## src/rtl/cache_types_pkg.sv

```systemverilog
// Shared types and constants for the cache line burst responder.
//
// LINE_W   : cache line width in bits
// BEAT_W   : memory beat width in bits
// ADDR_W   : address width in bits
// BEATS    : beats per line (power of two, at least 2)
// OFFSET_W : byte-offset bits inside a line, cleared on the burst address
// CNT_W    : width of the beat counter
package cache_types_pkg;

  localparam int LINE_W   = 256;
  localparam int BEAT_W   = 64;
  localparam int ADDR_W   = 32;
  localparam int BEATS    = LINE_W / BEAT_W;
  localparam int OFFSET_W = $clog2(LINE_W / 8);
  localparam int CNT_W    = $clog2(BEATS);

  typedef enum logic [1:0] {
    IDLE  = 2'd0,
    READ  = 2'd1,
    WRITE = 2'd2,
    DONE  = 2'd3
  } responder_state_t;

  typedef logic [LINE_W-1:0] line_t;
  typedef logic [BEAT_W-1:0] beat_t;
  typedef logic [CNT_W-1:0]  beat_idx_t;

endpackage

```

## src/rtl/burst_beat_counter.sv

```systemverilog
// Beat index counter for one line burst. Counts modulo BEATS, so it wraps
// to 0 on the last beat by itself; clr forces it back to 0.
//
// Ports:
//   clk, rst_n : clock, asynchronous active-low reset
//   inc        : advance by one beat
//   clr        : return to beat 0 (has priority over inc)
//   count      : current beat index
//   last       : current beat is the final beat of the line
module burst_beat_counter
  import cache_types_pkg::*;
(
  input  logic      clk,
  input  logic      rst_n,
  input  logic      inc,
  input  logic      clr,
  output beat_idx_t count,
  output logic      last
);

  always_ff @(posedge clk or negedge rst_n) begin
    if (!rst_n) begin
      count <= '0;
    end else if (clr) begin
      count <= '0;
    end else if (inc) begin
      count <= count + 1'b1;
    end
  end

  assign last = (count == beat_idx_t'(BEATS - 1));

endmodule

```

## src/rtl/cacheline_burst_responder.sv

```systemverilog
// Downstream responder for the cache arbiter's merged line request port.
// A full-line read or write is accepted in IDLE, executed as a burst of
// BEATS ascending beats on the memory interface, and acknowledged with a
// single-cycle line_resp_o pulse from the DONE state.
//
// Ports:
//   clk, rst_n     : clock, asynchronous active-low reset
//   line_read_i    : line read request (held until line_resp_o)
//   line_write_i   : line write request (held until line_resp_o), wins over read
//   line_addr_i    : line address, byte-offset bits ignored
//   line_wdata_i   : line data for writes
//   line_rdata_o   : assembled read line, valid in the response cycle
//   line_resp_o    : one-cycle completion pulse
//   burst_read_o   : memory read burst active
//   burst_write_o  : memory write burst active
//   burst_addr_o   : line-aligned burst address (0 when not bursting)
//   burst_wdata_o  : current write beat
//   burst_rdata_i  : current read beat
//   burst_resp_i   : memory beat acknowledge
module cacheline_burst_responder
  import cache_types_pkg::*;
(
  input  logic              clk,
  input  logic              rst_n,
  input  logic              line_read_i,
  input  logic              line_write_i,
  input  logic [ADDR_W-1:0] line_addr_i,
  input  line_t             line_wdata_i,
  output line_t             line_rdata_o,
  output logic              line_resp_o,
  output logic              burst_read_o,
  output logic              burst_write_o,
  output logic [ADDR_W-1:0] burst_addr_o,
  output beat_t             burst_wdata_o,
  input  beat_t             burst_rdata_i,
  input  logic              burst_resp_i
);

  responder_state_t  state;
  line_t             wdata_q;
  beat_idx_t         beat_idx;
  beat_idx_t         next_idx;
  logic              last_beat;
  logic              beat_ack;
  logic              cnt_clr;
  logic [ADDR_W-1:0] aligned_addr;
  logic              unused_addr_bits;

  assign aligned_addr     = {line_addr_i[ADDR_W-1:OFFSET_W], {OFFSET_W{1'b0}}};
  assign unused_addr_bits = ^line_addr_i[OFFSET_W-1:0];

  // Acknowledges only count while a burst is in flight.
  assign beat_ack = burst_resp_i && ((state == READ) || (state == WRITE));
  assign cnt_clr  = (state == DONE);
  assign next_idx = beat_idx + 1'b1;

  burst_beat_counter u_beat_counter (
    .clk   (clk),
    .rst_n (rst_n),
    .inc   (beat_ack),
    .clr   (cnt_clr),
    .count (beat_idx),
    .last  (last_beat)
  );

  // Write line copy; only ever read while a write burst is active, so it
  // carries no reset.
  always_ff @(posedge clk) begin
    if ((state == IDLE) && line_write_i) begin
      wdata_q <= line_wdata_i;
    end
  end

  always_ff @(posedge clk or negedge rst_n) begin
    if (!rst_n) begin
      state         <= IDLE;
      line_rdata_o  <= '0;
      line_resp_o   <= 1'b0;
      burst_read_o  <= 1'b0;
      burst_write_o <= 1'b0;
      burst_addr_o  <= '0;
      burst_wdata_o <= '0;
    end else begin
      case (state)
        IDLE: begin
          line_resp_o <= 1'b0;
          if (line_write_i) begin
            state         <= WRITE;
            burst_write_o <= 1'b1;
            burst_addr_o  <= aligned_addr;
            // Beat 0 is presented straight from the request so the first
            // write beat is valid in the first burst cycle.
            burst_wdata_o <= line_wdata_i[BEAT_W-1:0];
          end else if (line_read_i) begin
            state        <= READ;
            burst_read_o <= 1'b1;
            burst_addr_o <= aligned_addr;
          end
        end

        READ: begin
          if (burst_resp_i) begin
            line_rdata_o[int'(beat_idx)*BEAT_W +: BEAT_W] <= burst_rdata_i;
            if (last_beat) begin
              state        <= DONE;
              burst_read_o <= 1'b0;
              burst_addr_o <= '0;
              line_resp_o  <= 1'b1;
            end
          end
        end

        WRITE: begin
          if (burst_resp_i) begin
            if (last_beat) begin
              state         <= DONE;
              burst_write_o <= 1'b0;
              burst_addr_o  <= '0;
              burst_wdata_o <= '0;
              line_resp_o   <= 1'b1;
            end else begin
              // Preload the next beat so it is on the bus the cycle after
              // the current one is acknowledged.
              burst_wdata_o <= wdata_q[int'(next_idx)*BEAT_W +: BEAT_W];
            end
          end
        end

        DONE: begin
          line_resp_o <= 1'b0;
          state       <= IDLE;
        end

        default: begin
          state <= IDLE;
        end
      endcase
    end
  end

endmodule

```

## config.mk

```make
export PLATFORM = asap7
export DESIGN_NAME = cacheline_burst_responder
export DESIGN_NICKNAME = d
export VERILOG_FILES = /design/src/rtl/cache_types_pkg.sv /design/src/rtl/burst_beat_counter.sv /design/src/rtl/cacheline_burst_responder.sv
export SDC_FILE = /design/constraint.sdc
export NUM_CORES = 1
export LEC_CHECK = 0
export BUFFER_PORTS_ARGS = -buffer_cell BUFx2_ASAP7_75t_R
export CAP_MARGIN = 20
export CORE_UTILIZATION = 55
export CORNER = BC
export CTS_BUF_LIST = BUFx8_ASAP7_75t_R
export DETAILED_ROUTE_END_ITERATION = 16
export PLACE_DENSITY_LB_ADDON = 0.25
export SLEW_MARGIN = 5
export SYNTH_ARGS = -nofsm -noshare
export SYNTH_HDL_FRONTEND = slang
export SYNTH_SLANG_ARGS = --single-unit
```

## constraint.sdc

```tcl
# times in ps, capacitances in fF
create_clock -name clk -period 560 [get_ports clk]
set_clock_uncertainty 20 [all_clocks]
set_input_delay 56 -clock clk [delete_from_list [all_inputs] [get_ports clk]]
set_output_delay 56 -clock clk [all_outputs]
set_load 1 [all_outputs]
```

## asap7_excerpts/config.mk

```make
# Some lines of asap7/config.mk
# The design's config.mk overrides what is set with ?=.
export DONT_USE_CELLS          = *x1p*_ASAP7* *xp*_ASAP7*
export DONT_USE_CELLS          += SDF* ICG*
export IO_PLACER_H             ?= M4
export IO_PLACER_V             ?= M5
export MIN_ROUTING_LAYER       ?= M2
export MIN_CLK_ROUTING_LAYER   ?= M4
export MAX_ROUTING_LAYER       ?= M7
```

## asap7_excerpts/tech.lef

```lef
# Some lines of asap7/lef/asap7_tech_1x_201209.lef
LAYER M1
  TYPE ROUTING ;
  DIRECTION VERTICAL ;
  PITCH 0.036 ;
  WIDTH 0.018 ;
END M1
LAYER M2
  TYPE ROUTING ;
  DIRECTION HORIZONTAL ;
  WIDTH 0.018 ;
  PITCH 0.045 0.036 ;
END M2
LAYER M3
  TYPE ROUTING ;
  DIRECTION VERTICAL ;
  PITCH 0.036 ;
  WIDTH 0.018 ;
END M3
LAYER M4
  TYPE ROUTING ;
  DIRECTION HORIZONTAL ;
  PITCH 0.048 ;
  WIDTH 0.024 ;
END M4
LAYER M5
  TYPE ROUTING ;
  DIRECTION VERTICAL ;
  PITCH 0.048 ;
  WIDTH 0.024 ;
END M5
LAYER M6
  TYPE ROUTING ;
  DIRECTION HORIZONTAL ;
  PITCH 0.064 ;
  WIDTH 0.032 ;
END M6
LAYER M7
  TYPE ROUTING ;
  DIRECTION VERTICAL ;
  PITCH 0.064 ;
  WIDTH 0.032 ;
  TYPE ROUTING ;
  DIRECTION VERTICAL ;
END M7
# Some lines of asap7/lef/asap7sc7p5t_28_R_1x_220121a.lef
SITE asap7sc7p5t
  CLASS CORE ;
  SIZE 0.054 BY 0.270 ;
END asap7sc7p5t
```

## asap7_excerpts/setRC.tcl

```tcl
# Some lines of asap7/setRC.tcl
# kohm/um and fF/um, for estimates until the routed wires are extracted.
set_layer_rc -layer M2 -resistance 4.62311E-02 -capacitance 1.84542E-01
set_layer_rc -layer M3 -resistance 3.63251E-02 -capacitance 1.53955E-01
set_layer_rc -layer M4 -resistance 2.03083E-02 -capacitance 1.89434E-01
set_layer_rc -layer M5 -resistance 1.93005E-02 -capacitance 1.71593E-01
set_layer_rc -layer M6 -resistance 1.18619E-02 -capacitance 1.76146E-01
set_layer_rc -layer M7 -resistance 1.25311E-02 -capacitance 1.47030E-01
set_wire_rc -signal -resistance 3.23151E-02 -capacitance 1.73323E-01
set_wire_rc -clock -resistance 5.13971E-02 -capacitance 1.44549E-01
```

## asap7_excerpts/cells.lib

```liberty
/* An excerpt, not the whole library; the values are those that the flow read. It holds, for a
   selection of cell families, the type with the most total area after synthesis (run 1). Some cells
   of the worst setup path after synthesis (run 1) are included. Some of that path's arcs have their
   delay table, with only the index points near the path's slews and loads. Where several tables fit
   an arc's edges, the slowest sets its delay; tables that set no delay on this path are left out.
   Units and nominal conditions, the same in each file, are given once. Everything else is left out.
   */
/* asap7/lib/NLDM/asap7sc7p5t_AO_RVT_FF_nldm_211120.lib.gz */
library (asap7sc7p5t_AO_RVT_FF_nldm_211120) {
  delay_model : table_lookup;
  capacitive_load_unit (1,ff);
  leakage_power_unit : "1pW";
  time_unit : "1ps";
  voltage_unit : "1V";
  nom_temperature : 0;
  nom_voltage : 0.77;
  operating_conditions (PVT_0P77V_0C) {
    process : 1;
    temperature : 0;
    voltage : 0.77;
  }
  cell (AO21x1_ASAP7_75t_R) {
    area : 0.08748;
    leakage_power () {
      value : 82.0151;
    }
    pin (Y) {
      direction : output;
      function : "(A1 * A2) + (B)";
      max_capacitance : 46.08;
    }
    pin (A1) {
      direction : input;
      capacitance : 0.620008;
      rise_capacitance : 0.620008;
      fall_capacitance : 0.611597;
    }
    pin (A2) {
      direction : input;
      capacitance : 0.634173;
      rise_capacitance : 0.634173;
      fall_capacitance : 0.634001;
    }
    pin (B) {
      direction : input;
      capacitance : 0.634463;
      rise_capacitance : 0.626818;
      fall_capacitance : 0.634463;
    }
  }
}
/* asap7/lib/NLDM/asap7sc7p5t_INVBUF_RVT_FF_nldm_220122.lib.gz */
library (asap7sc7p5t_INVBUF_RVT_FF_nldm_211120) {
  lu_table_template (delay_template_7x7_x1) {
    variable_1 : input_net_transition;
    variable_2 : total_output_net_capacitance;
  }
  cell (BUFx6f_ASAP7_75t_R) {
    area : 0.1458;
    pin (Y) {
      direction : output;
      function : "A";
      max_capacitance : 184.32;
      timing () {
        related_pin : "A";
        timing_sense : positive_unate;
        timing_type : combinational;
        cell_fall (delay_template_7x7_x1) {
          index_1 ("20, 40");
          index_2 ("11.52, 23.04");
          values ( \
            "20.795, 25.6444", \
            "25.426, 30.38" \
          );
        }
      }
    }
    pin (A) {
      direction : input;
      capacitance : 1.33316;
      rise_capacitance : 1.33316;
      fall_capacitance : 1.32962;
    }
  }
  cell (INVx1_ASAP7_75t_R) {
    area : 0.04374;
    leakage_power () {
      value : 32.6162;
    }
    pin (Y) {
      direction : output;
      function : "!A";
      max_capacitance : 46.08;
    }
    pin (A) {
      direction : input;
      capacitance : 0.683716;
      rise_capacitance : 0.683678;
      fall_capacitance : 0.683716;
    }
  }
}
/* asap7/lib/NLDM/asap7sc7p5t_OA_RVT_FF_nldm_211120.lib.gz */
library (asap7sc7p5t_OA_RVT_FF_nldm_211120) {
  lu_table_template (delay_template_7x7_x1) {
    variable_1 : input_net_transition;
    variable_2 : total_output_net_capacitance;
  }
  cell (OA21x2_ASAP7_75t_R) {
    area : 0.10206;
    pin (Y) {
      direction : output;
      function : "(A1 * B) + (A2 * B)";
      max_capacitance : 92.16;
      timing () {
        related_pin : "B";
        timing_sense : positive_unate;
        timing_type : combinational;
        when : "(A1 * !A2)";
        cell_rise (delay_template_7x7_x1) {
          index_1 ("5, 10, 20, 40");
          index_2 ("1.44, 2.88, 5.76");
          values ( \
            "16.2206, 18.7715, 23.1502", \
            "17.1387, 19.688, 24.067", \
            "18.9316, 21.4773, 25.8598", \
            "21.713, 24.3251, 28.7729" \
          );
        }
      }
    }
    pin (A1) {
      direction : input;
      capacitance : 0.618357;
      rise_capacitance : 0.61012;
      fall_capacitance : 0.618357;
    }
    pin (A2) {
      direction : input;
      capacitance : 0.64849;
      rise_capacitance : 0.64849;
      fall_capacitance : 0.648421;
    }
    pin (B) {
      direction : input;
      capacitance : 0.636321;
      rise_capacitance : 0.636321;
      fall_capacitance : 0.629252;
    }
  }
}
/* asap7/lib/NLDM/asap7sc7p5t_SIMPLE_RVT_FF_nldm_211120.lib.gz */
library (asap7sc7p5t_SIMPLE_RVT_FF_nldm_250407) {
  lu_table_template (delay_template_7x7) {
    variable_1 : input_net_transition;
    variable_2 : total_output_net_capacitance;
  }
  cell (NAND2x1_ASAP7_75t_R) {
    area : 0.08748;
    pin (Y) {
      direction : output;
      function : "(!A) + (!B)";
      max_capacitance : 46.08;
      timing () {
        related_pin : "B";
        timing_sense : negative_unate;
        timing_type : combinational;
        cell_rise (delay_template_7x7) {
          index_1 ("5, 10, 20");
          index_2 ("0.72, 1.44");
          values ( \
            "6.22961, 8.31209", \
            "7.80387, 9.91639", \
            "10.0462, 12.84" \
          );
        }
      }
    }
    pin (A) {
      direction : input;
      capacitance : 1.07898;
      rise_capacitance : 1.07898;
      fall_capacitance : 1.04531;
    }
    pin (B) {
      direction : input;
      capacitance : 1.08055;
      rise_capacitance : 1.07894;
      fall_capacitance : 1.08055;
    }
  }
  cell (NOR2x1_ASAP7_75t_R) {
    area : 0.08748;
    cell_leakage_power : 45.8729;
    leakage_power () {
      value : 45.8729;
    }
    pin (Y) {
      direction : output;
      function : "(!A * !B)";
      max_capacitance : 46.08;
    }
    pin (A) {
      direction : input;
      capacitance : 1.08944;
      rise_capacitance : 1.05275;
      fall_capacitance : 1.08944;
    }
    pin (B) {
      direction : input;
      capacitance : 1.10419;
      rise_capacitance : 1.10419;
      fall_capacitance : 1.10223;
    }
  }
  cell (OR5x1_ASAP7_75t_R) {
    area : 0.11664;
    pin (Y) {
      direction : output;
      function : "(A) + (B) + (C) + (D) + (E)";
      max_capacitance : 46.08;
      timing () {
        related_pin : "C";
        timing_sense : positive_unate;
        timing_type : combinational;
        cell_fall (delay_template_7x7) {
          index_1 ("10, 20");
          index_2 ("1.44, 2.88");
          values ( \
            "33.8577, 39.0094", \
            "35.6496, 40.7989" \
          );
        }
      }
    }
    pin (A) {
      direction : input;
      capacitance : 0.56734;
      rise_capacitance : 0.56734;
      fall_capacitance : 0.565436;
    }
    pin (B) {
      direction : input;
      capacitance : 0.522478;
      rise_capacitance : 0.511084;
      fall_capacitance : 0.522478;
    }
    pin (C) {
      direction : input;
      capacitance : 0.520474;
      rise_capacitance : 0.508527;
      fall_capacitance : 0.520474;
    }
    pin (D) {
      direction : input;
      capacitance : 0.52088;
      rise_capacitance : 0.508005;
      fall_capacitance : 0.52088;
    }
    pin (E) {
      direction : input;
      capacitance : 0.561649;
      rise_capacitance : 0.547954;
      fall_capacitance : 0.561649;
    }
  }
}
/* asap7/lib/NLDM/asap7sc7p5t_SEQ_RVT_FF_nldm_220123.lib */
library (asap7sc7p5t_SEQ_RVT_FF_nldm_220123) {
  cell (DFFASRHQNx1_ASAP7_75t_R) {
    area : 0.37908;
    leakage_power () {
      value : 190.671;
    }
    pin (QN) {
      direction : output;
      function : "IQN";
      max_capacitance : 46.08;
    }
    pin (CLK) {
      direction : input;
      capacitance : 0.503152;
      rise_capacitance : 0.503152;
      fall_capacitance : 0.502958;
    }
    pin (D) {
      direction : input;
      capacitance : 0.623429;
      rise_capacitance : 0.623429;
      fall_capacitance : 0.620511;
    }
    pin (RESETN) {
      direction : input;
      capacitance : 0.802909;
      rise_capacitance : 0.802909;
      fall_capacitance : 0.800303;
    }
    pin (SETN) {
      direction : input;
      capacitance : 1.16446;
      rise_capacitance : 1.16211;
      fall_capacitance : 1.16446;
    }
    ff (IQN,IQNN) {
      clear : "!SETN";
      clocked_on : "CLK";
      next_state : "!D";
      preset : "!RESETN";
    }
  }
}
```

-- Use of the excerpt's cells after synthesis (run 1)
- instances and area (cell type ; count ; area of all instances (µm²)):
    DFFASRHQNx1 ; 354 ; 134.194
    AO21x1 ; 452 ; 39.541
    NOR2x1 ; 387 ; 33.855
    INVx1 ; 419 ; 18.327
    OA21x2 ; 132 ; 13.472
    NAND2x1 ; 68 ; 5.949
    BUFx6f ; 1 ; 0.146
    OR5x1 ; 1 ; 0.117
    types not in the excerpt (24) ; 647 ; 103.824
    all cells ; 2461 ; 349.424

-- Slew, load and delay along the worst setup path after synthesis (run 1)
No wires, ideal clock.
- path type: register to register
- clock arrival at the launching flip-flop: 0.0 ps
- arcs (cell type ; arc ; edge in and out ; slew at the input (ps) ; fanout ; load (fF) ; arc delay (ps) ; output arrival (ps)):
    DFFASRHQNx1 ; CLK->QN ; rise->fall ; 0.0 ; 6 ; 3.47 ; 47.2 ; 47.2
    BUFx2 ; A->Y ; fall->fall ; 29.6 ; 10 ; 5.73 ; 26.5 ; 73.7
    OR5x1 ; C->Y ; fall->fall ; 17.7 ; 3 ; 2.60 ; 39.4 ; 113.1
    BUFx6f ; A->Y ; fall->fall ; 21.5 ; 10 ; 16.45 ; 23.2 ; 136.3
    BUFx12f ; A->Y ; fall->fall ; 17.7 ; 10 ; 10.81 ; 17.7 ; 154.1
    NAND2x1 ; B->Y ; fall->rise ; 9.2 ; 1 ; 0.64 ; 7.3 ; 161.4
    OA21x2 ; B->Y ; rise->rise ; 12.5 ; 1 ; 0.62 ; 16.1 ; 177.5
- arrival: 177.5 ps
- data required time: 525.4 ps
- path slack: 347.8 ps

==> metrics.yaml, run 1 <==
drt:
  ant_nets: 0
  drt-total-wl_um: 11000
  dr_wl_m3_um: 5313
  viasPerCell: 6.970
  wl_m2_um: 3029
  drt_iter0_markers: 929
  post_drt_wl_per_cell_um: 2.453
  drc_errors: 0
  drt-pass1-iter-count: 5
  wl_m4_um: 1964
  routed-via-count: 31252
synth:
  synth_area_um2: 349.4
  synth_cells: 2461
  synthTopCellsByArea: "DFFASRHQNx1 (38%), DFFHQNx1 (16%), AO21x1 (11%)"
  ys_seq_elements: 546
  yosys.cell_types.count: 32
  synth_warnings: 1
  synthDominantCellAreaShare_pct: 38.40
  synth_ff_type: "DFFASRHQNx1"
  synth_top_cell_by_area: "DFFASRHQNx1"
  async_flop_share_pct: 64.84
  synth_area_per_cell_um2: 0.1420
  yosysSeqAreaShare_pct: 54.43
global_route:
  grt_max_degree: 121
  grt_pass1_vias: 28973
  grt_pass1_wl_um: 16040
  grt.overflow.total: 0
  grt_use_total_pct: 16.95
setup_path:
  end_kind: "register"
  startpoint_type: "register"
  worstPathRequired_ps: 601
  worst_ep_arrival_time_ps: 448
  cp_slowest_cell: "DFFASRHQNx1"
  max_stage_delay_ps: 100
  critPathKind: "register to register"
  crit_fanout: 42
  critPathTopFamily: "buffers and inverters"
  crit_chain: "INVx2 -> AND5x2 -> BUFx6f -> NOR2x1 -> AO21x1"
  crit_buf_inv: 2
timing:
  hold_viol_final: 0
  min_period_ps: 406.9
  fin_tns_setup_ps: 0
  max_slew_margin_pct: 22.01
  finalMaxSlewViolations: 0
  final.period_utilization_pct: 72.67
  max_freq_ghz: 2.457
  rsz0062_at_grt: "false"
  worst_pin_slew_ps: 249.6
  setup_viol: 0
clocking:
  cts_resized: 0
  tritoncts: "done"
  root_buffer: "BUFx8"
  clk_pin_slew_worst_paths_ps: 14
  numCtsBuffers: 60
  insertion_delay_ps: 71
  clockBufferDepth: 3
  cts_max_level: 2
  clock-sinks: 546
power:
  leakage_uw: 0.2387
  ir_drop_v: 0.005004
  powerDensity_nw_per_um2: 17200
  power_uw: 8338
worst_hold_path:
  hp-class: "primary input to register"
outcome:
  status: "complete, no violations"
floorplanning:
  chipWidth_um: 27.21
  rows: 93
  core_um2: 631.9
  io_pins: 712
  dieArea_um2: 740.1
  initial_core_util_pct: 55.30
  fp.dieH_um: 27.21
job:
  maxCapViolCount: 0
final_layout:
  drive_gt1_share_pct: 43.47
  finalInstanceArea_um2: 484.9
  synthToLayoutAreaGrowth_pct: 38.78
  diodes: 0
  fin_nets: 4561
place:
  hpwl_um: 6464
  place_area_um2: 412.7
  routabilityCongestion: 0.6176
  portBuffers: 701
==> Yosys cell counts (2+ instances only) <==
cell type    number
OAI21x1          65
AO222x2          31
INVx1           419
DFFHQNx1        192
BUFx3            39
AO221x1          33
AND4x1            2
AO21x1          452
AOI21x1           2
AO22x1           22
AO22x2            6
AND2x2            3
NOR2x1          387
OR2x2            65
BUFx12f           5
AND3x1            3
DFFASRHQNx1     354
BUFx2           132
BUFx4f            2
NAND2x1          68
INVx2             2
AND5x1           36
OA21x2          132
==> placed cells by master (no fill, tap or decap), types with 65 or more instances in the layout <==
| cell | count |
|---|---|
| NOR2x1 | 387 |
| DFFHQNx1 | 192 |
| NAND2x1 | 67 |
| INVx1 | 433 |
| AO21x1 | 451 |
| BUFx8 | 84 |
| BUFx2 | 1472 |
| DFFASRHQNx1 | 354 |
| OA21x2 | 132 |
| TIEHIx1 | 354 |
| OR2x2 | 65 |
| OAI21x1 | 65 |
==> registers in the layout, summed over array words and instances (netlist names) <==
signal / count
wdata_q: 192
u_beat_counter.count: 2
state: 2
burst_write_o: 1
line_rdata_o: 256
line_resp_o: 1
burst_read_o: 1
burst_addr_o: 27
burst_wdata_o: 64
==> layer usage <==
metal	vias up	share of wire [%]	global-route usage, %
M6	2	0.036	0.008416
M5	8	6.2	5.732
M3	3498	48	34.63
M7	-	0.073	0.1136
M2	16093	28	36.12
M1	11008	-	-
M4	643	18	6.988
==> report_power, final <==
group | switching (uW) | total [uW] | internal [uW]
Clock | 539 | 1220 | 678
Combinational | 1800 | 3840 | 2040
Sequential | 566 | 3280 | 2710
Total | 2910 | 8340 | 5430
==> cell type report <==
type / count / area, um^2
flip-flops and latches: 546 / 190.2
fillers: 2414 / 147.0
multi-input cells: 1313 / 126.7
repair buffers: 1503 / 111.2
inverters: 421 / 18.46
tie cells: 359 / 15.70
clock buffers: 83 / 14.52
well taps: 233 / 6.794
clock inverters: 26 / 1.385
==> kinds of logic (layout without fill, tap and decap cells) <==
family	count (synthesis)	after routing	share of synthesized area, %
AO/OA/AOI/OAI	745	745	21.49
AND/OR/NAND/NOR	567	567	14.52
buffers and inverters	600	2033	9.493
other	2	359	0.02504
flip-flops	546	546	54.43
XOR/XNOR	1	1	0.04590
==> worst register-to-register path, delay by kind of cell (launching register included) <==
family,cells,stage delay [ps]
buf+inv,2,128
compound gates,1,18
flops,1,100
simple gates,2,132
==> path summary, 6_finish.rpt <==
kind | cells past startpoint | slack, ps | endpoint | from
max | 5 | 153 | line_rdata_o[65] | u_beat_counter.count[0]
min | 4 | 3 | wdata_q[250] | line_wdata_i[250]
max reg2reg | 5 | 153 | line_rdata_o[65] | u_beat_counter.count[0]
min reg2reg | 1 | 20 | line_resp_o | line_resp_o
max in group asynchronous | 5 | 414 | line_rdata_o[121] | rst_n
min in group asynchronous | 4 | 7 | line_rdata_o[76] | rst_n
==> per-stage QoR <==
| step | worst slack [ps] | instances | hold slack [ps] | utilization, % |
|---|---|---|---|---|
| final | 153.1 | 4484 | 3.015 | 76.74 |
| after global routing | 143.4 | 4484 | -0.5358 | 76.74 |
| after CTS | 164.1 | 4455 | -2.816 | 76.41 |
| after detailed placement | 172.2 | 3603 | 20.29 | 65.32 |
| after global placement | 175.3 | 3603 | 19.62 | 65.32 |
| after floorplan | 347.8 | 2818 | 18.01 | - |
==> what timing repair did <==
| action | in CTS | in global routing |
|---|---|---|
| setup buffers | 0 | 0 |
| endpoints found under the hold margin | 605 | 29 |
| hold buffers | 743 | 29 |
Power figures use the tool's default switching activity.
==> run 2, diff against run 1 <==
- CORE_UTILIZATION: 55 -> 50
- clock period: 560 -> 356 ps (I/O delays scaled with it)
==> metrics.yaml, run 2 (synthesized netlist as in run 1, its figures left out) <==
outcome:
  status: "complete, no violations"
place:
  portBuffers: 701  # unchanged
  place_area_um2: 414.8  # +0.49%
  routabilityCongestion: 0.5888  # -4.7%
  hpwl_um: 6504  # +0.61%
drt:
  drt-total-wl_um: 12390  # +13%
  drt-pass1-iter-count: 6  # +1
  wl_m2_um: 3331  # +10%
  viasPerCell: 6.829  # -2.0%
  post_drt_wl_per_cell_um: 2.437  # -0.66%
  routed-via-count: 34733  # +11%
  ant_nets: 0  # unchanged
  wl_m4_um: 2213  # +13%
  drc_errors: 0  # unchanged
  drt_iter0_markers: 930  # +0.11%
  top_layer: "M7"
  dr_wl_m3_um: 6109  # +15%
clocking:
  numCtsBuffers: 60  # unchanged
  clockBufferDepth: 3  # unchanged
  clk_pin_slew_worst_paths_ps: 12  # about the same
  clock-sinks: 546  # unchanged
  cts_max_level: 2  # unchanged
  cts_setup_buffers: 0  # unchanged
  cts_resized: 0  # unchanged
  root_buffer: "BUFx8"
  insertion_delay_ps: 69  # -2 ps
  tritoncts: "done"
final_layout:
  reg_top3: "line_rdata_o: 256 flops, wdata_q: 192 flops, burst_wdata_o: 64 flops"
  layout_common_cells: "BUFx2 (2050), AO21x1 (452), INVx1 (446), NOR2x1 (387)"
  final_common_cell: "BUFx2"
  synthToLayoutAreaGrowth_pct: 51.29
  finalInstanceArea_um2: 528.6  # +9.0%
  diodes: 0  # unchanged
  largest_reg_flops: 256  # unchanged
  fin_nets: 5152  # +13%
  regMostFlops: "line_rdata_o"
  drive_gt1_share_pct: 50.09  # +6.6 points
global_route:
  grt_max_degree: 100  # -17%
  grt_pass1_wl_um: 15440  # -3.8%
  grt_use_total_pct: 14.86  # -2.1 points
  grt_pass1_vias: 28409  # -1.9%
  grt.overflow.total: 0  # unchanged
setup_path:
  startpoint_type: "register"
  crit_fanout: 86  # +100%
  regToRegSetupSlack_ps: 33  # -120 ps
  end_kind: "register"
  worstPathRequired_ps: 400  # -201 ps
  reg2reg_depth: 6  # +1
  critPathKind: "register to register"
  worst_r2r_endpoint: "wdata_q[86]"
  r2r_start: "state[0]"
  worst_ep_arrival_time_ps: 367  # -81 ps
floorplanning:
  rows: 97  # +4.3%
  fp.dieH_um: 28.44  # +4.5%
  io_pins: 712  # unchanged
  core_um2: 691.6  # +9.4%
  dieArea_um2: 808.5  # +9.2%
  chipWidth_um: 28.44  # +4.5%
  initial_core_util_pct: 50.53  # -4.8 points
job:
  maxCapViolCount: 0  # unchanged
timing:
  min_period_ps: 323.2  # -83.75 ps
  hold_viol_final: 0  # unchanged
  worst_pin_slew_ps: 216.2  # -33.36 ps
  max_slew_margin_pct: 32.44  # +10 points
  rsz0062_at_grt: "false"
  setup_viol: 0  # unchanged
  fin_tns_setup_ps: 0  # unchanged
  final.period_utilization_pct: 90.78  # +18 points
  max_freq_ghz: 3.094  # +26%
  finalMaxSlewViolations: 0  # unchanged
worst_hold_path:
  hp-class: "primary input to register"
  holdPathEnd: "burst_wdata_o[7]"
  hold_depth: 5  # +1
  min_from: "line_wdata_i[7]"
power:
  leakage_uw: 0.2649  # +11%
  ir_drop_v: 0.01065  # +110%
  powerDensity_nw_per_um2: 26070  # +52%
run 2: cell types whose count changed in the layout (fill, tap and decap cells not counted):
cell / delta
INVx1: +13
BUFx2: +578
AO21x2: -1
BUFx3: +5
BUFx24: +1
BUFx6f: +6
BUFx8: -5
BUFx16f: +1
INVx3: -6
INVx4: +1
AO21x1: +1
INVx2: -2
run 2: how the worst max path moves through the flow:
stage                                  from           endpoint  cells after the start
floorplan           u_beat_counter.count[0]  line_rdata_o[192]                      6
global placement                   state[0]  burst_wdata_o[61]                      5
detailed placement                 state[0]  line_rdata_o[247]                      5
CTS                                state[0]        wdata_q[98]                      6
global route                       state[0]  burst_wdata_o[62]                      6
finish                             state[0]        wdata_q[86]                      6
run 2: report_power, final:
group	internal (uW)	total (uW)	switching (uW)
logic	3670	6780	3100
clock network	1000	1850	851
registers	4260	5150	889
run 2: area by class of cell:
| class | count | area, um^2 |
|---|---|---|
| Clock buffer | 78 | 13.65 |
| Clock inverter | 32 | 1.487 |
| Fill cell | 2462 | 162.9 |
| Inverter | 421 | 18.46 |
| Multi-Input combinational cell | 1313 | 126.7 |
| Sequential cell | 546 | 190.2 |
| Tap cell | 243 | 7.086 |
| Tie cell | 359 | 15.70 |
| Timing Repair Buffer | 2094 | 155.4 |
run 2: through the flow:
step	utilization (%)	hold slack (ps)	worst slack (ps)	total power (uW)	std cells
2_1_floorplan	-	-1.304	143.8	9077	2818
3_3_place_gp	59.97	19.65	86.86	10430	3625
4_1_cts	70.07	-40.74	75.87	13060	4485
6_report	76.44	2.581	32.82	13780	5086
5_1_grt	76.44	-1.311	48.49	14090	5086
3_5_place_dp	59.97	20.92	86.84	10500	3625
run 2: critical path: stages (launching register included):
cell         delay (ps)
DFFASRHQNx1          46
BUFx6f               31
AND3x4               51
BUFx24               33
NOR2x1               26
AO21x1               18
BUFx2                15
run 2: timing repair:
item                                    4_1_cts  5_1_grt
endpoints found under the hold margin       603      493
endpoints found under the setup margin        0        0
hold buffers                                750      600
run 2: per-layer routing:
metal / global-route usage (%) / up-vias
M1: - / 12191
M7: 0 / -
M4: 6.796 / 716
M5: 4.637 / 12
M6: 0 / 6
M2: 32.19 / 17761
M3: 29.74 / 4047
==> run 3, diff against run 2 <==
- CORE_UTILIZATION: 50 -> 55
- clock period: 356 -> 415 ps (I/O delays scaled with it)
==> metrics.yaml, run 3 (synthesized netlist as in run 1, its figures left out) <==
power:
  power_uw: 11800  # -14%
  powerDensity_nw_per_um2: 22850  # -12%
  leakage_uw: 0.2571  # -3.0%
  ir_drop_v: 0.007762  # -27%
clocking:
  cts_max_level: 2  # unchanged
  clock-sinks: 546  # unchanged
  clk_pin_slew_worst_paths_ps: 15  # +3 ps
  tritoncts: "done"
  root_buffer: "BUFx8"
  insertion_delay_ps: 72  # +3 ps
  cts_setup_buffers: 0  # unchanged
  clockBufferDepth: 3  # unchanged
  numCtsBuffers: 60  # unchanged
final_layout:
  regMostFlops: "line_rdata_o"
  largest_reg_flops: 256  # unchanged
  final_common_cell: "BUFx2"
  layout_common_cells: "BUFx2 (1903), AO21x1 (451), INVx1 (444), NOR2x1 (387)"
  fin_nets: 5004  # -2.9%
  drive_gt1_share_pct: 48.58  # -1.5 points
  synthToLayoutAreaGrowth_pct: 47.81
  seq_area_um2: 190.2  # unchanged
  multi_input_area_um2: 126.7  # about the same
  diodes: 0  # unchanged
  reg_top3: "line_rdata_o: 256 flops, wdata_q: 192 flops, burst_wdata_o: 64 flops"
  nFillCells: 2041  # -17%
timing:
  final.period_utilization_pct: 81.43  # -9.4 points
  max_slew_margin_pct: 10.70  # -22 points
  hold-worst-slack_ps: -1.024  # -3.606 ps
  min_period_ps: 337.9  # +14.74 ps
  fin_tns_setup_ps: 0  # unchanged
  hold_viol_final: 4  # +4
  setup_viol: 0  # unchanged
  finalMaxSlewViolations: 0  # unchanged
  worst_pin_slew_ps: 285.7  # +69.54 ps
  rsz0062_at_grt: "false"
  max_freq_ghz: 2.959  # -4.4%
global_route:
  grt_pass1_wl_um: 15830  # +2.5%
  grtUsagem3_pct: 34.01  # +4.3 points
  grt_use_m4_pct: 7.469  # +0.67 points
  busiest_layer: "M2"
  grtUsagem2_pct: 34.89  # +2.7 points
  grt.overflow.total: 0  # unchanged
  grt_use_total_pct: 16.72  # +1.9 points
  grt_pass1_vias: 28885  # +1.7%
  grt_max_degree: 100  # unchanged
floorplanning:
  chipWidth_um: 27.21  # -4.3%
  core_um2: 631.9  # -8.6%
  fp.dieH_um: 27.21  # -4.3%
  initial_core_util_pct: 55.30  # +4.8 points
  dieArea_um2: 740.1  # -8.5%
  io_pins: 712  # unchanged
  rows: 93  # -4.1%
setup_path:
  startpoint_type: "register"
  critPathKind: "register to register"
  worstPathRequired_ps: 448  # +48 ps
  regToRegSetupSlack_ps: 77  # +44 ps
  worst_ep_arrival_time_ps: 371  # +4 ps
  reg2reg_depth: 5  # -1
  crit_fanout: 46  # -47%
  crit_start: "state[1]"
  end_kind: "register"
  r2r_start: "state[1]"
drt:
  viasPerCell: 7.089  # +3.8%
  post_drt_wl_per_cell_um: 2.562  # +5.1%
  drt-pass1-iter-count: 6  # unchanged
  ant_nets: 0  # unchanged
  routed-via-count: 34936  # +0.58%
  drc_errors: 0  # unchanged
  drt-total-wl_um: 12630  # +1.9%
  drt_iter0_markers: 1105  # +19%
worst_hold_path:
  hp-class: "primary input to register"
  hold_depth: 5  # unchanged
  min_from: "line_wdata_i[202]"
place:
  portBuffers: 701  # unchanged
  hpwl_um: 6531  # +0.42%
  routabilityCongestion: 0.6048  # +2.7%
job:
  maxCapViolCount: 0  # unchanged
outcome:
  failed_checks: "hold timing"
  status: "finished with violations"
run 3: cell types whose count changed in the layout (fill, tap and decap cells not counted), sizes merged:
cell / change
INV: +2
BUF: -150
run 3: where the power goes:
group | internal [uW] | switching [uW]
registers | 3660 | 799
clock network | 845 | 746
logic | 3080 | 2670
total | 7590 | 4220
run 3: routing by layer:
layer / routed length, um / part of all wire [%] / vias to the layer above
M6: 9 / 0.071 / 6
M4: 2283 / 18 / 828
M7: 8 / 0.063 / -
M2: 3216 / 25 / 17794
M3: 6182 / 49 / 4395
M5: 926 / 7.3 / 18
M1: - / - / 11895
run 3: final cells by class:
type / instances / share of cell area (%)
clock buffers: 76 / 2.575
clock inverters: 34 / 0.3303
inverters: 421 / 3.574
multi-input cells: 1313 / 24.53
flip-flops and latches: 546 / 36.82
well taps: 233 / 1.315
tie cells: 359 / 3.040
repair buffers: 1946 / 27.81
run 3: worst paths after layout:
path / to
setup / recovery: burst_wdata_o[59]
hold / removal: wdata_q[202]
setup reg to reg: burst_wdata_o[59]
hold reg to reg: line_resp_o
max in group asynchronous: line_rdata_o[1]
min in group asynchronous: line_rdata_o[128]
run 3: what timing repair did:
| item | CTS | global route |
|---|---|---|
| hold buffers | 746 | 457 |
| gates resized for setup | 0 | 0 |
| hold endpoints to repair | 607 | 415 |
| endpoints found under the setup margin | 0 | 0 |
run 3: critical path, stage by stage, from the launching register on:
cell and delay, ps:
DFFASRHQNx1 77, INVx2 31, AND3x1 66, BUFx6f 32
AO222x2 38, OA21x2 16
run 3: metrics by stage:
| step | utilization, % | worst slack, ps | std cells | area (um^2) |
|---|---|---|---|---|
| 2_1_floorplan | - | 202.8 | 2818 | 365.0 |
| 3_3_place_gp | 65.49 | 107.8 | 3615 | 413.8 |
| 3_5_place_dp | 65.49 | 104.8 | 3615 | 413.8 |
| 4_1_cts | 76.47 | 98.49 | 4471 | 483.2 |
| 5_1_grt | 81.74 | 82.37 | 4928 | 516.5 |
| 6_report | 81.74 | 77.08 | 4928 | 516.5 |
